File: src/rtl/bit_deser_if.sv
// Bundles the serial-input and word-output handshake of the bit deserializer.
// The slave modport is the deserializer; the master modport is its environment.
interface bit_deser_if #(
    parameter int WIDTH = 8
);
    logic             bit_in;
    logic             bit_vld;
    logic             frame;
    logic [WIDTH-1:0] word_out;
    logic             word_vld;
    logic             word_rdy;
    logic             busy;
    logic             ovf;
    logic             sync_err;
    logic             flag_clr;

    modport master (
        output bit_in, bit_vld, frame, word_rdy, flag_clr,
        input  word_out, word_vld, busy, ovf, sync_err
    );

    modport slave (
        input  bit_in, bit_vld, frame, word_rdy, flag_clr,
        output word_out, word_vld, busy, ovf, sync_err
    );
endinterface

File: src/rtl/bit_deser.sv
// Serial-to-parallel deserializer: packs qualified bits into WIDTH-bit words,
// realigned by an optional frame marker, behind a single-entry valid/ready slot.
module bit_deser #(
    parameter int WIDTH     = 8,
    parameter bit MSB_FIRST = 1'b1
) (
    input logic        clk,
    input logic        rst,
    bit_deser_if.slave bus
);
    localparam int            CW   = $clog2(WIDTH);
    localparam logic [CW-1:0] LAST = CW'(WIDTH - 1);

    typedef enum logic {
        IDLE,
        FILL
    } state_e;

    state_e           state_q;
    logic [WIDTH-1:0] sh_q, sh_d;
    logic [WIDTH-1:0] word_q;
    logic [CW-1:0]    cnt_q, cnt_d;
    logic             vld_q;
    logic             ovf_q;
    logic             serr_q;
    logic             accept;
    logic             restart;
    logic             complete;
    logic             slotFree;

    // Stale shift-register bits never need clearing: a full word's worth of shifts pushes them out.
    always_comb begin
        accept   = bus.bit_vld;
        restart  = accept && bus.frame && (cnt_q != '0);
        complete = accept && !bus.frame && (cnt_q == LAST);
        slotFree = !vld_q || bus.word_rdy;
        sh_d     = sh_q;
        cnt_d    = cnt_q;
        if (accept) begin
            if (MSB_FIRST) begin
                sh_d = {sh_q[WIDTH-2:0], bus.bit_in};
            end else begin
                sh_d = {bus.bit_in, sh_q[WIDTH-1:1]};
            end
            if (bus.frame) begin
                cnt_d = CW'(1);
            end else if (complete) begin
                cnt_d = '0;
            end else begin
                cnt_d = cnt_q + CW'(1);
            end
        end
    end

    always_ff @(posedge clk or negedge rst) begin
        if (!rst) begin
            state_q <= IDLE;
            sh_q    <= '0;
            cnt_q   <= '0;
            word_q  <= '0;
            vld_q   <= 1'b0;
            ovf_q   <= 1'b0;
            serr_q  <= 1'b0;
        end else begin
            sh_q  <= sh_d;
            cnt_q <= cnt_d;
            case (state_q)
                IDLE: if (accept)   state_q <= FILL;
                FILL: if (complete) state_q <= IDLE;
            endcase
            // On completion the shifted value is exactly the assembled word.
            if (complete && slotFree) begin
                word_q <= sh_d;
                vld_q  <= 1'b1;
            end else if (bus.word_rdy) begin
                vld_q  <= 1'b0;
            end
            ovf_q  <= (complete && !slotFree) || (ovf_q && !bus.flag_clr);
            serr_q <= restart || (serr_q && !bus.flag_clr);
        end
    end

    assign bus.word_out = word_q;
    assign bus.word_vld = vld_q;
    assign bus.busy     = (state_q == FILL);
    assign bus.ovf      = ovf_q;
    assign bus.sync_err = serr_q;
endmodule

File: src/flat_wrapper.sv
// flat-port wrapper written by rule: the top's interface ports become plain ports
module bit_deser_flat 
#(
    parameter int WIDTH     = 8,
    parameter bit MSB_FIRST = 1'b1
)
  (clk, rst, bus_bit_in, bus_bit_vld, bus_frame, bus_word_rdy, bus_flag_clr, bus_word_out, bus_word_vld, bus_busy, bus_ovf, bus_sync_err);
  bit_deser_if #(.WIDTH(WIDTH)) bus_i ();
  input logic clk;
  input logic rst;
  input wire logic [$bits(bus_i.bit_in)-1:0] bus_bit_in;
  input wire logic [$bits(bus_i.bit_vld)-1:0] bus_bit_vld;
  input wire logic [$bits(bus_i.frame)-1:0] bus_frame;
  input wire logic [$bits(bus_i.word_rdy)-1:0] bus_word_rdy;
  input wire logic [$bits(bus_i.flag_clr)-1:0] bus_flag_clr;
  output wire logic [$bits(bus_i.word_out)-1:0] bus_word_out;
  output wire logic [$bits(bus_i.word_vld)-1:0] bus_word_vld;
  output wire logic [$bits(bus_i.busy)-1:0] bus_busy;
  output wire logic [$bits(bus_i.ovf)-1:0] bus_ovf;
  output wire logic [$bits(bus_i.sync_err)-1:0] bus_sync_err;
  assign bus_i.bit_in = bus_bit_in;
  assign bus_i.bit_vld = bus_bit_vld;
  assign bus_i.frame = bus_frame;
  assign bus_i.word_rdy = bus_word_rdy;
  assign bus_i.flag_clr = bus_flag_clr;
  assign bus_word_out = bus_i.word_out;
  assign bus_word_vld = bus_i.word_vld;
  assign bus_busy = bus_i.busy;
  assign bus_ovf = bus_i.ovf;
  assign bus_sync_err = bus_i.sync_err;
  bit_deser #(.WIDTH(WIDTH), .MSB_FIRST(MSB_FIRST)) u_core (.clk(clk), .rst(rst), .bus(bus_i));
endmodule
File: config.mk
export PLATFORM = asap7
export DESIGN_NAME = bit_deser_flat
export DESIGN_NICKNAME = d
export VERILOG_FILES = /design/src/rtl/bit_deser_if.sv /design/src/rtl/bit_deser.sv /design/src/flat_wrapper.sv
export SDC_FILE = /design/constraint.sdc
export NUM_CORES = 1
export LEC_CHECK = 0
export BUFFER_PORTS_ARGS = -buffer_cell BUFx3_ASAP7_75t_R
export CAP_MARGIN = 20
export CORE_UTILIZATION = 54
export CORNER = WC
export CTS_BUF_LIST = BUFx2_ASAP7_75t_R
export DETAILED_ROUTE_END_ITERATION = 10
export GPL_TIMING_DRIVEN = 1
export PLACE_DENSITY = 0.75
export SLEW_MARGIN = 20
export SYNTH_ARGS = -nofsm -noshare
export SYNTH_HDL_FRONTEND = slang
export SYNTH_SLANG_ARGS = --single-unit
export TNS_END_PERCENT = 100
File: constraint.sdc
# times in ps, capacitances in fF
create_clock -name clk -period 1040 [get_ports clk]
set_input_delay 156 -clock clk [delete_from_list [all_inputs] [get_ports clk]]
set_output_delay 156 -clock clk [all_outputs]
set_load 0.5 [all_outputs]
==> results of run 1 <==
-- cell families (layout without fill, tap and decap cells) --
group / after synthesis / count (layout)
AOI/OAI and AO/OA: 25 / 25
buffers and inverters: 24 / 41
DFF: 23 / 23
and+or+nand+nor: 26 / 26
other: 1 / 23
-- layout make-up --
type / count / area share
Timing Repair Buffer: 18 / 0.0850
Tie cell: 23 / 0.0543
Sequential cell: 23 / 0.470
Multi-Input combinational cell: 51 / 0.271
Clock buffer: 3 / 0.0118
Clock inverter: 1 / 0.00315
Inverter: 19 / 0.0448
Tap cell: 38 / 0.0598
-- power groups by stage --
stage / clock (mW) / combinational [mW] / sequential, mW
final: 0.00842 / 0.0107 / 0.0237
after global routing: 0.00895 / 0.0113 / 0.0240
after floorplan: 0 / 0.00739 / 0.0240
after CTS: 0.00855 / 0.0107 / 0.0238
after global placement: 0 / 0.0105 / 0.0243
after detailed placement: 0 / 0.0107 / 0.0243
-- worst paths after layout --
| check | from | endpoint | slack, ps | cells past startpoint |
|---|---|---|---|---|
| max | bus_bit_vld | u_core.bus.word_out[2] | 568 | 5 |
| min | u_core.sh_q[7] | u_core.sh_q[7] | 80 | 1 |
| max reg2reg | u_core.cnt_q[0] | u_core.bus.word_out[0] | 619 | 4 |
| min reg2reg | u_core.sh_q[7] | u_core.sh_q[7] | 80 | 1 |
| max in group asynchronous | rst | u_core.cnt_q[2] | 923 | 1 |
| min in group asynchronous | rst | u_core.bus.word_out[1] | 80 | 1 |
-- layer usage --
layer	track usage	vias to the layer above	wire length, um
M1	-	366	-
M2	0.133	520	83
M3	0.113	60	110
M4	0.0219	12	24
M5	0.0125	0	5
M6	0	0	0
M7	0	-	0
-- flip-flops by register name, summed over array words and instances, names as in the netlist --
signal,count
u_core.bus.word_vld,1
u_core.bus.sync_err,1
u_core.bus.busy,1
u_core.sh_q,8
u_core.cnt_q,3
u_core.bus.ovf,1
u_core.bus.word_out,8
-- cell usage after synthesis --
cell type,number,share of area
BUFx6f_ASAP7_75t_R,1,0.0096
AO32x1_ASAP7_75t_R,1,0.0077
OR3x1_ASAP7_75t_R,3,0.017
OA21x2_ASAP7_75t_R,13,0.087
BUFx2_ASAP7_75t_R,3,0.014
OR2x2_ASAP7_75t_R,1,0.0057
BUFx12f_ASAP7_75t_R,1,0.017
DFFASRHQNx1_ASAP7_75t_R,23,0.57
OR5x1_ASAP7_75t_R,1,0.0077
AO21x1_ASAP7_75t_R,3,0.017
INVx1_ASAP7_75t_R,19,0.055
NOR2x1_ASAP7_75t_R,1,0.0057
AND5x1_ASAP7_75t_R,1,0.0077
AOI21x1_ASAP7_75t_R,5,0.038
NAND2x1_ASAP7_75t_R,12,0.069
AND2x2_ASAP7_75t_R,5,0.029
AO22x1_ASAP7_75t_R,1,0.0086
OR4x2_ASAP7_75t_R,1,0.0077
AND3x1_ASAP7_75t_R,1,0.0057
TIEHIx1_ASAP7_75t_R,1,0.0029
OAI21x1_ASAP7_75t_R,2,0.015
-- metrics by stage --
stage | setup slack [ps] | hold slack [ps]
final | 568 | 79.6
after global routing | 553 | 80.1
after CTS | 568 | 80.5
after detailed placement | 489 | 82.2
after global placement | 499 | 81.7
after floorplan | 641 | 77.4
==> run_results.csv, run 1 <==
group,metric,value,unit
clock_tree,cts_inserted_buffers,3,
logic_synthesis,syn_inst,99,
critical_path,crit_chain,"BUFx3 > INVx1 > OR5x1 > NAND2x1 > OA21x2",
clock_tree,cts_tree,"done",
run,timing.max_cap.violations,0,
placed_design,routabilityCongestion,0.505,
layout,final-seq-area,8.72,sq um
clock_tree,insertion_delay,70,ps
detailed_routing,remaining_number_of_nets_flagged_by_the_antenna_check_after_routing,0,
sta,finalHoldViolCount,0,
sta,rsz0062_at_grt,"false",
logic_synthesis,portion_of_the_post_synthesis_area_used_by_sequential_elements,0.572,
layout,finish.instance_area,18.5,sq um
sta,maxClockFrequency,2.12,GHz
global_route,grt_remaining_overflow,0,
placed_design,place_hpwl,179,um
detailed_routing,first_iter_violations,26,
placed_design,place.port_buffers,18,
critical_path,cp_data_required_time,1083,ps
pwr,power.net_switching,12.5,uW
detailed_routing,detail_route.drc_violations,0,
sta,fin_crit_sh,0.454,
logic_synthesis,synth_xor_xnor_area_share,0,
global_route,grt_pass1_wl,394,um
layout,final.fill_count,154,
sta,worst_clock_skew,7.54,ps
logic_synthesis,ys_warn_count,1,
floorplanning,core.rowCount,19,
critical_path,cpLargestDelayFamily,"simple AND/OR/NAND/NOR gates",
layout,layout-drive-gt1-share,0.304,
critical_path,startpoint_type_of_the_worst_setup_path,"input pin",
pwr,power_frac_clock,0.197,
clock_tree,post_cts_hold_buffer_count,0,
pwr,totalPowerFinal,42.8,uW
layout,multi_input_comb_area,5.02,sq um
pwr,power.switching_fraction,0.292,
pwr,p_leak,178,nW
worst_hold_path,hold_class,"reg -> reg",
critical_path,path_class,"in -> reg",
pwr,sequentialPowerShare,0.554,
logic_synthesis,post_synth_fa_ha_maj_area_fraction,0,
floorplanning,die_footprint,53.5,sq um
critical_path,cp_slowest_cell,"OR5x1_ASAP7_75t_R",
pwr,power_density,2310,nW/um^2
layout,fin_nets,146,
logic_synthesis,synth_seq_cells,23,
sta,setup_viol,0,
logic_synthesis,syn_area,15.2,sq um
sta,setup_tns,0,ps
placed_design,post_dp_cell_area,18.3,sq um
floorplanning,chipHeight,7.31,um
logic_synthesis,syn-mean-instance-area,0.154,sq um
detailed_routing,routed-via-count,958,
floorplanning,initial_core_utilization,0.567,
layout,instances_no_fill,176,
critical_path,critical_path.endpoint_type,"register",
clock_tree,clock_root_buffer_master,"BUFx2_ASAP7_75t_R",
critical_path,path_max_fanout,16,
sta,rel_slew_slack,0.357,
pwr,internal_power,30.1,uW
status,result_of_the_run,"complete, no violations",
clock_tree,post_cts.repair.setup_buffers,0,
clock_tree,post_cts_resized,0,
layout,area_delta_synth_final,21.6,%
clock_tree,numClockSinks,23,
global_route,largest_net_degree_at_the_start_of_global_routing,24,
detailed_routing,routed_wire_length_per_instance,1.27,um
logic_synthesis,synth_comb_area_leader,"compound AO/OA/AOI/OAI gates",
clock_tree,clk_pin_slew,56,ps
logic_synthesis,synth.lib_cells_used.distinct,21,
critical_path,cpPeakStageDelay,162,ps
pwr,combinationalPowerShare,0.249,
detailed_routing,finalWirelength,223,um
global_route,grt_pass1_vias,912,
layout,fin_util,0.690,
floorplanning,core_area,26.9,sq um
critical_path,crit_arrival,515,ps
sta,slew_violations,0,
logic_synthesis,synth_compound_gate_area_share,0.174,
floorplanning,die_x,7.31,um
clock_tree,cts.htree.levels,1,
layout,layout_common_cells,"DFFASRHQNx1_ASAP7_75t_R (23), TIEHIx1_ASAP7_75t_R (23), INVx1_ASAP7_75t_R (19), BUFx3_ASAP7_75t_R (18), OA21x2_ASAP7_75t_R (13)",
sta,period_needed,472,ps
pwr,vdd_ir_drop_max,1300,uV
clock_tree,cts.path.max_buffers,2,
layout,diodes,0,
detailed_routing,vias_per_cell,5.44,
placed_design,placed_cells_incl_taps,172,
floorplanning,top_level_ports,19,
detailed_routing,first_pass_iters,4,
critical_path,path_buf_inv,2,
sta,worst_slew_pin_slew,206,ps
global_route,track_usage,0.0573,
logic_synthesis,synth-simple-area-share,0.155,
Power figures use the tool's default switching activity.
==> run 2: changes to the inputs <==
Settings changed: ABC_AREA set to 1, CORE_UTILIZATION 54 to 52.
Clock period 1040 ps to 412 ps, I/O delays scaled along.
==> run 2 against run 1 <==
Net effect:
- utilization is 2.4 points lower
- area after synthesis is 6.8% higher
- first-iteration DRC count is 27% higher
- register-to-register slack worse by 530 ps
- final cell count is 6.3% higher
- critical path depth is 1 lower
==> run_results.csv, run 2 <==
group,metric,value,unit
logic_synthesis,syn_inst,104,
clock_tree,clk_pin_slew,58,ps
sta,rsz0062_at_grt,"false",
sta,slew_violations,0,
critical_path,crit_arrival,368,ps
pwr,totalPowerFinal,113,uW
detailed_routing,routed-via-count,945,
critical_path,internal_reg_to_reg_setup_slack,86,ps
layout,layout_common_cells,"INVx1_ASAP7_75t_R (23), DFFASRHQNx1_ASAP7_75t_R (23), TIEHIx1_ASAP7_75t_R (23), BUFx3_ASAP7_75t_R (18), OAI21x1_ASAP7_75t_R (17)",
layout,layout-drive-gt1-share,0.320,
logic_synthesis,post-synth-top-area-cell,"DFFASRHQNx1_ASAP7_75t_R",
layout,final.fill_count,162,
detailed_routing,vias_per_cell,5.05,
detailed_routing,first_pass_iters,2,
sta,period_needed,326,ps
logic_synthesis,synth_seq_cells,23,
global_route,grt_pass1_wl,420,um
detailed_routing,detail_route.drc_violations,0,
floorplanning,chipHeight,7.59,um
clock_tree,cts.htree.levels,1,
sta,finalHoldViolCount,0,
critical_path,cp_slowest_cell,"DFFASRHQNx1_ASAP7_75t_R",
critical_path,ff_to_ff_end,"u_core.bus.word_out[0]",
global_route,largest_net_degree_at_the_start_of_global_routing,24,
sta,rel_slew_slack,0.661,
sta,setup_viol,0,
logic_synthesis,ys_warn_count,1,
global_route,grt_remaining_overflow,0,
critical_path,r2r_start,"u_core.cnt_q[0]",
logic_synthesis,portion_of_the_post_synthesis_area_used_by_sequential_elements,0.536,
detailed_routing,route.layer.m2.wl,91,um
global_route,track_usage,0.0572,
sta,worst_clock_skew,6.09,ps
pwr,power_density,5650,nW/um^2
logic_synthesis,syn_area,16.3,sq um
critical_path,startpoint_type_of_the_worst_setup_path,"register",
layout,final-seq-area,8.72,sq um
logic_synthesis,syn-mean-instance-area,0.156,sq um
pwr,p_leak,192,nW
floorplanning,top_level_ports,19,
logic_synthesis,synth_area_leaders,"DFFASRHQNx1_ASAP7_75t_R (54%), OAI21x1_ASAP7_75t_R (12%), INVx1_ASAP7_75t_R (6.2%)",
detailed_routing,m3_wirelength,126,um
critical_path,critical_path.endpoint_type,"register",
critical_path,crit_chain,"NOR3x2 > NAND2x2 > OAI21x1 > OAI21x1",
layout,diodes,0,
status,result_of_the_run,"complete, no violations",
sta,worst_slew_pin_slew,109,ps
clock_tree,cts.path.max_buffers,2,
detailed_routing,remaining_number_of_nets_flagged_by_the_antenna_check_after_routing,0,
logic_synthesis,async_flop_share,1.00,
pwr,vdd_ir_drop_max,3250,uV
floorplanning,die_footprint,57.7,sq um
placed_design,post_dp_cell_area,19.6,sq um
logic_synthesis,yosys.area.top_type_share,0.536,
sta,setup_tns,0,ps
logic_synthesis,synth_cell_count_leaders,"DFFASRHQNx1_ASAP7_75t_R (23), INVx1_ASAP7_75t_R (23), OAI21x1_ASAP7_75t_R (17), OA21x2_ASAP7_75t_R (8), OR2x2_ASAP7_75t_R (7)",
run,timing.max_cap.violations,0,
critical_path,cp_data_required_time,454,ps
clock_tree,clock_root_buffer_master,"BUFx2_ASAP7_75t_R",
floorplanning,core_area,30.0,sq um
critical_path,cpPeakStageDelay,139,ps
detailed_routing,routed_wire_length_per_instance,1.32,um
sta,maxClockFrequency,3.06,GHz
clock_tree,insertion_delay,70,ps
clock_tree,numClockSinks,23,
global_route,grt_pass1_vias,940,
layout,fin_util,0.666,
critical_path,r2r.worst_path.cells,4,
sta,finalHoldWorstSlack,10.8,ps
floorplanning,initial_core_utilization,0.542,
clock_tree,cts_tree,"done",
layout,finish.instance_area,20.0,sq um
clock_tree,cts_inserted_buffers,3,
floorplanning,die_x,7.59,um
layout,area_delta_synth_final,22.9,%
clock_tree,post_cts_resized,0,
logic_synthesis,synth.lib_cells_used.distinct,20,
placed_design,place.port_buffers,18,
layout,fin_nets,155,
detailed_routing,finalWirelength,247,um
worst_hold_path,hold_class,"in -> async",
placed_design,routabilityCongestion,0.467,
sta,fin_crit_sh,0.792,
detailed_routing,first_iter_violations,33,
layout,multi_input_comb_area,5.95,sq um
detailed_routing,routed-wl-m4,14,um
floorplanning,core.rowCount,20,
placed_design,place_hpwl,198,um
critical_path,path_max_fanout,11,
critical_path,critPathMostFrequentCell,"OAI21x1_ASAP7_75t_R",
critical_path,path_class,"reg -> reg",
logic_synthesis,top_ff_cell_synth,"DFFASRHQNx1_ASAP7_75t_R",
[run 2: cell types whose count changed in the layout (fill, tap and decap cells not counted), sizes merged, moves of 5 or more]
| cell | previous run | this run |
|---|---|---|
| AOI21 | 5 | 0 |
| OA21 | 13 | 8 |
| OR2 | 1 | 7 |
| INV | 20 | 25 |
| OAI21 | 2 | 17 |
| NOR2 | 1 | 6 |
| NAND2 | 12 | 5 |
[run 2: final cells by class]
class,count,share of cell area
clock buffer,4,0.0146
inverter,25,0.0576
multi-input combinational,52,0.297
sequential,23,0.436
tap,40,0.0583
tie,23,0.0503
timing repair buffer,20,0.0860
[run 2: routing by layer]
| metal | track usage | share of wire | vias up |
|---|---|---|---|
| M2 | 0.117 | 0.37 | 516 |
| M1 | - | - | 381 |
| M7 | 0 | 0 | - |
| M6 | 0 | 0 | 0 |
| M3 | 0.117 | 0.51 | 33 |
| M5 | 0.0284 | 0.061 | 0 |
| M4 | 0.0192 | 0.057 | 15 |
[run 2: cells by family after synthesis]
kind of cell,synth area share
AO/OA/AOI/OAI,0.217
buffers and inverters,0.0959
flip-flops,0.536
other,0.00269
AND/OR/NAND/NOR,0.149
[run 2: worst max-delay path, delay by kind of cell (launching register included)]
kind	cells	cell delay, ps
flops	1	139
simple gates	2	111
compound gates	2	47
[run 2: worst max path at each step]
stage	from	endpoint	slack (ps)	cells after the start
final	u_core.cnt_q[0]	u_core.bus.word_out[0]	86	4
after detailed placement	u_core.cnt_q[0]	u_core.bus.word_out[7]	90	4
after global routing	u_core.cnt_q[2]	u_core.bus.word_out[1]	71	4
after floorplan	u_core.cnt_q[0]	u_core.bus.word_out[5]	112	5
after CTS	u_core.cnt_q[0]	u_core.bus.word_out[0]	83	4
after global placement	u_core.cnt_q[0]	u_core.bus.word_out[0]	95	4
[run 2: power breakdown]
part	total (mW)	internal [mW]	switching (mW)
sequential	0.0559	0.0495	0.00638
combinational	0.0348	0.0172	0.0175
clock	0.0224	0.00772	0.0146
[run 2: repair_timing]
action / CTS / global route
setup buffers: 0 / 0
setup endpoints to repair: 0 / 0
hold buffers: 2 / 0
endpoints found under the hold margin: 25 / 0
[run 2: per-stage QoR]
step / worst slack [ps] / cells
global placement: 95.2 / 181
CTS: 82.6 / 187
detailed placement: 89.6 / 181
global route: 71.1 / 187
finish: 85.6 / 187
floorplan: 112 / 126
==> run 3: changes to the inputs <==
Settings changed: CORE_UTILIZATION 52 to 54.
Clock period 412 ps to 335 ps, I/O delays scaled along.
==> run 3 against run 2 <==
Net effect:
- die area decreased by 2.7%
- register-to-register slack got worse by 44 ps
- utilization increased by 3.1 points
- wire length decreased by 0.81%
- sequential power increased by 19%
- via count increased by 9.6%
- total power increased by 25%
==> run_results.csv, run 3 (same netlist as run 2, synthesis figures left out) <==
group,metric,value,unit
status,result_of_the_run,"complete, no violations",
global_route,largest_net_degree_at_the_start_of_global_routing,24,
layout,finish.instance_area,20.5,sq um
sta,timing.final.ws_setup,41.3,ps
sta,worst_slew_pin_slew,105,ps
worst_hold_path,worst_hold_path.endpoint,"u_core.bus.ovf",
detailed_routing,routed-via-count,1036,
layout,fin_util,0.697,
layout,area_delta_synth_final,26.1,%
critical_path,critical_path.endpoint_type,"register",
floorplanning,die_x,7.49,um
critical_path,startpoint_type_of_the_worst_setup_path,"register",
critical_path,r2r_start,"u_core.cnt_q[1]",
floorplanning,core_area,29.5,sq um
clock_tree,cts_tree,"done",
clock_tree,insertion_delay,71,ps
global_route,grt_pass1_vias,1003,
global_route,grt_remaining_overflow,0,
sta,finalHoldWorstSlack,1.97,ps
layout,layout-drive-gt1-share,0.351,
worst_hold_path,min_delay_path_depth,3,
pwr,combinationalPowerShare,0.331,
floorplanning,top_level_ports,19,
clock_tree,clk_pin_slew,59,ps
detailed_routing,vias_per_cell,5.34,
pwr,power_density,6890,nW/um^2
pwr,sequentialPowerShare,0.472,
clock_tree,post_cts.repair.setup_buffers,0,
placed_design,place_hpwl,187,um
floorplanning,chipHeight,7.49,um
detailed_routing,remaining_number_of_nets_flagged_by_the_antenna_check_after_routing,0,
critical_path,path_class,"reg -> reg",
pwr,power.net_switching,47.9,uW
layout,fin_nets,162,
placed_design,place.port_buffers,18,
pwr,power_frac_clock,0.197,
worst_hold_path,hold_class,"in -> reg",
floorplanning,core.rowCount,20,
pwr,totalPowerFinal,141,uW
worst_hold_path,holdCritStartpoint,"bus_flag_clr",
sta,rsz0062_at_grt,"false",
detailed_routing,detail_route.drc_violations,0,
run,timing.max_cap.violations,0,
critical_path,crit_arrival,335,ps
detailed_routing,finalWirelength,245,um
detailed_routing,first_iter_violations,27,
pwr,p_leak,200,nW
clock_tree,cts_inserted_buffers,3,
layout,instances_no_fill,194,
placed_design,place_ws,49.2,ps
global_route,grt_pass1_wl,436,um
sta,maxClockFrequency,3.41,GHz
detailed_routing,first_pass_iters,3,
critical_path,r2r.worst_path.cells,4,
clock_tree,cts.path.max_buffers,2,
critical_path,cp_data_required_time,377,ps
critical_path,internal_reg_to_reg_setup_slack,41,ps
sta,worst_clock_skew,7.27,ps
placed_design,post_dp_cell_area,19.9,sq um
critical_path,ff_to_ff_end,"u_core.bus.word_out[3]",
sta,slew_violations,0,
sta,fin_crit_sh,0.877,
pwr,vdd_ir_drop_max,3610,uV
global_route,track_usage,0.0589,
floorplanning,die_footprint,56.1,sq um
sta,rel_slew_slack,0.673,
sta,setup_viol,0,
floorplanning,initial_core_utilization,0.552,
sta,finalHoldViolCount,0,
placed_design,routabilityCongestion,0.484,
sta,setup_tns,0,ps
sta,period_needed,294,ps
pwr,internal_power,93.2,uW
critical_path,path_max_fanout,11,
pwr,power.switching_fraction,0.339,
layout,layout_common_cells,"INVx1_ASAP7_75t_R (23), DFFASRHQNx1_ASAP7_75t_R (23), TIEHIx1_ASAP7_75t_R (23), BUFx3_ASAP7_75t_R (18), OAI21x1_ASAP7_75t_R (17)",
clock_tree,clock_root_buffer_master,"BUFx2_ASAP7_75t_R",
detailed_routing,routed_wire_length_per_instance,1.26,um
placed_design,placed_cells_incl_taps,186,
clock_tree,numClockSinks,23,
clock_tree,cts.htree.levels,1,
layout,diodes,0,
==> run 3: worst max-delay path: stages, from the launching register on <==
cell	delay (ps)
DFFASRHQNx1_ASAP7_75t_R	115
NOR3x2_ASAP7_75t_R	45
NAND2x2_ASAP7_75t_R	58
OAI21x1_ASAP7_75t_R	30
OAI21x1_ASAP7_75t_R	15
==> run 3: worst max path at each step <==
| stage | startpoint | endpoint | depth (start not counted) | slack [ps] |
|---|---|---|---|---|
| final | u_core.cnt_q[1] | u_core.bus.word_out[3] | 4 | 41 |
| after CTS | u_core.cnt_q[1] | u_core.bus.word_out[5] | 4 | 41 |
| after floorplan | u_core.cnt_q[0] | u_core.bus.word_out[5] | 5 | 35 |
| after detailed placement | u_core.cnt_q[1] | u_core.bus.word_out[7] | 4 | 49 |
| after global placement | u_core.cnt_q[2] | u_core.bus.word_out[4] | 4 | 53 |
| after global routing | u_core.cnt_q[1] | u_core.bus.word_out[3] | 4 | 32 |
==> run 3: power by group through the flow <==
| stage | Clock (mW) | Sequential (mW) | Combinational, mW |
|---|---|---|---|
| 3_5_place_dp | 0 | 0.0685 | 0.0464 |
| 2_1_floorplan | 0 | 0.0694 | 0.0296 |
| 4_1_cts | 0.0280 | 0.0669 | 0.0469 |
| 5_1_grt | 0.0299 | 0.0675 | 0.0497 |
| 6_report | 0.0279 | 0.0668 | 0.0467 |
| 3_3_place_gp | 0 | 0.0682 | 0.0459 |
==> run 3: area by class of cell <==
cell class              instances  area [sq um]
fillers                       177          8.94
clock buffers                   4         0.292
tie cells                      23          1.01
well taps                      40          1.17
flip-flops and latches         23          8.72
repair buffers                 27          2.23
inverters                      25          1.15
multi-input cells              52          5.95
==> run 3: timing repair <==
| action | in CTS | in global routing |
|---|---|---|
| endpoints found under the hold margin | 25 | 2 |
| gates resized for setup | 0 | 0 |
| hold buffers | 2 | 2 |
==> run 3: routing by layer <==
layer	track usage	up-vias	wire length (um)
M1	-	395	-
M2	0.131	574	91
M3	0.118	59	124
M4	0.0167	8	22
M5	0.0230	0	7
M6	0	0	0
M7	0	-	0
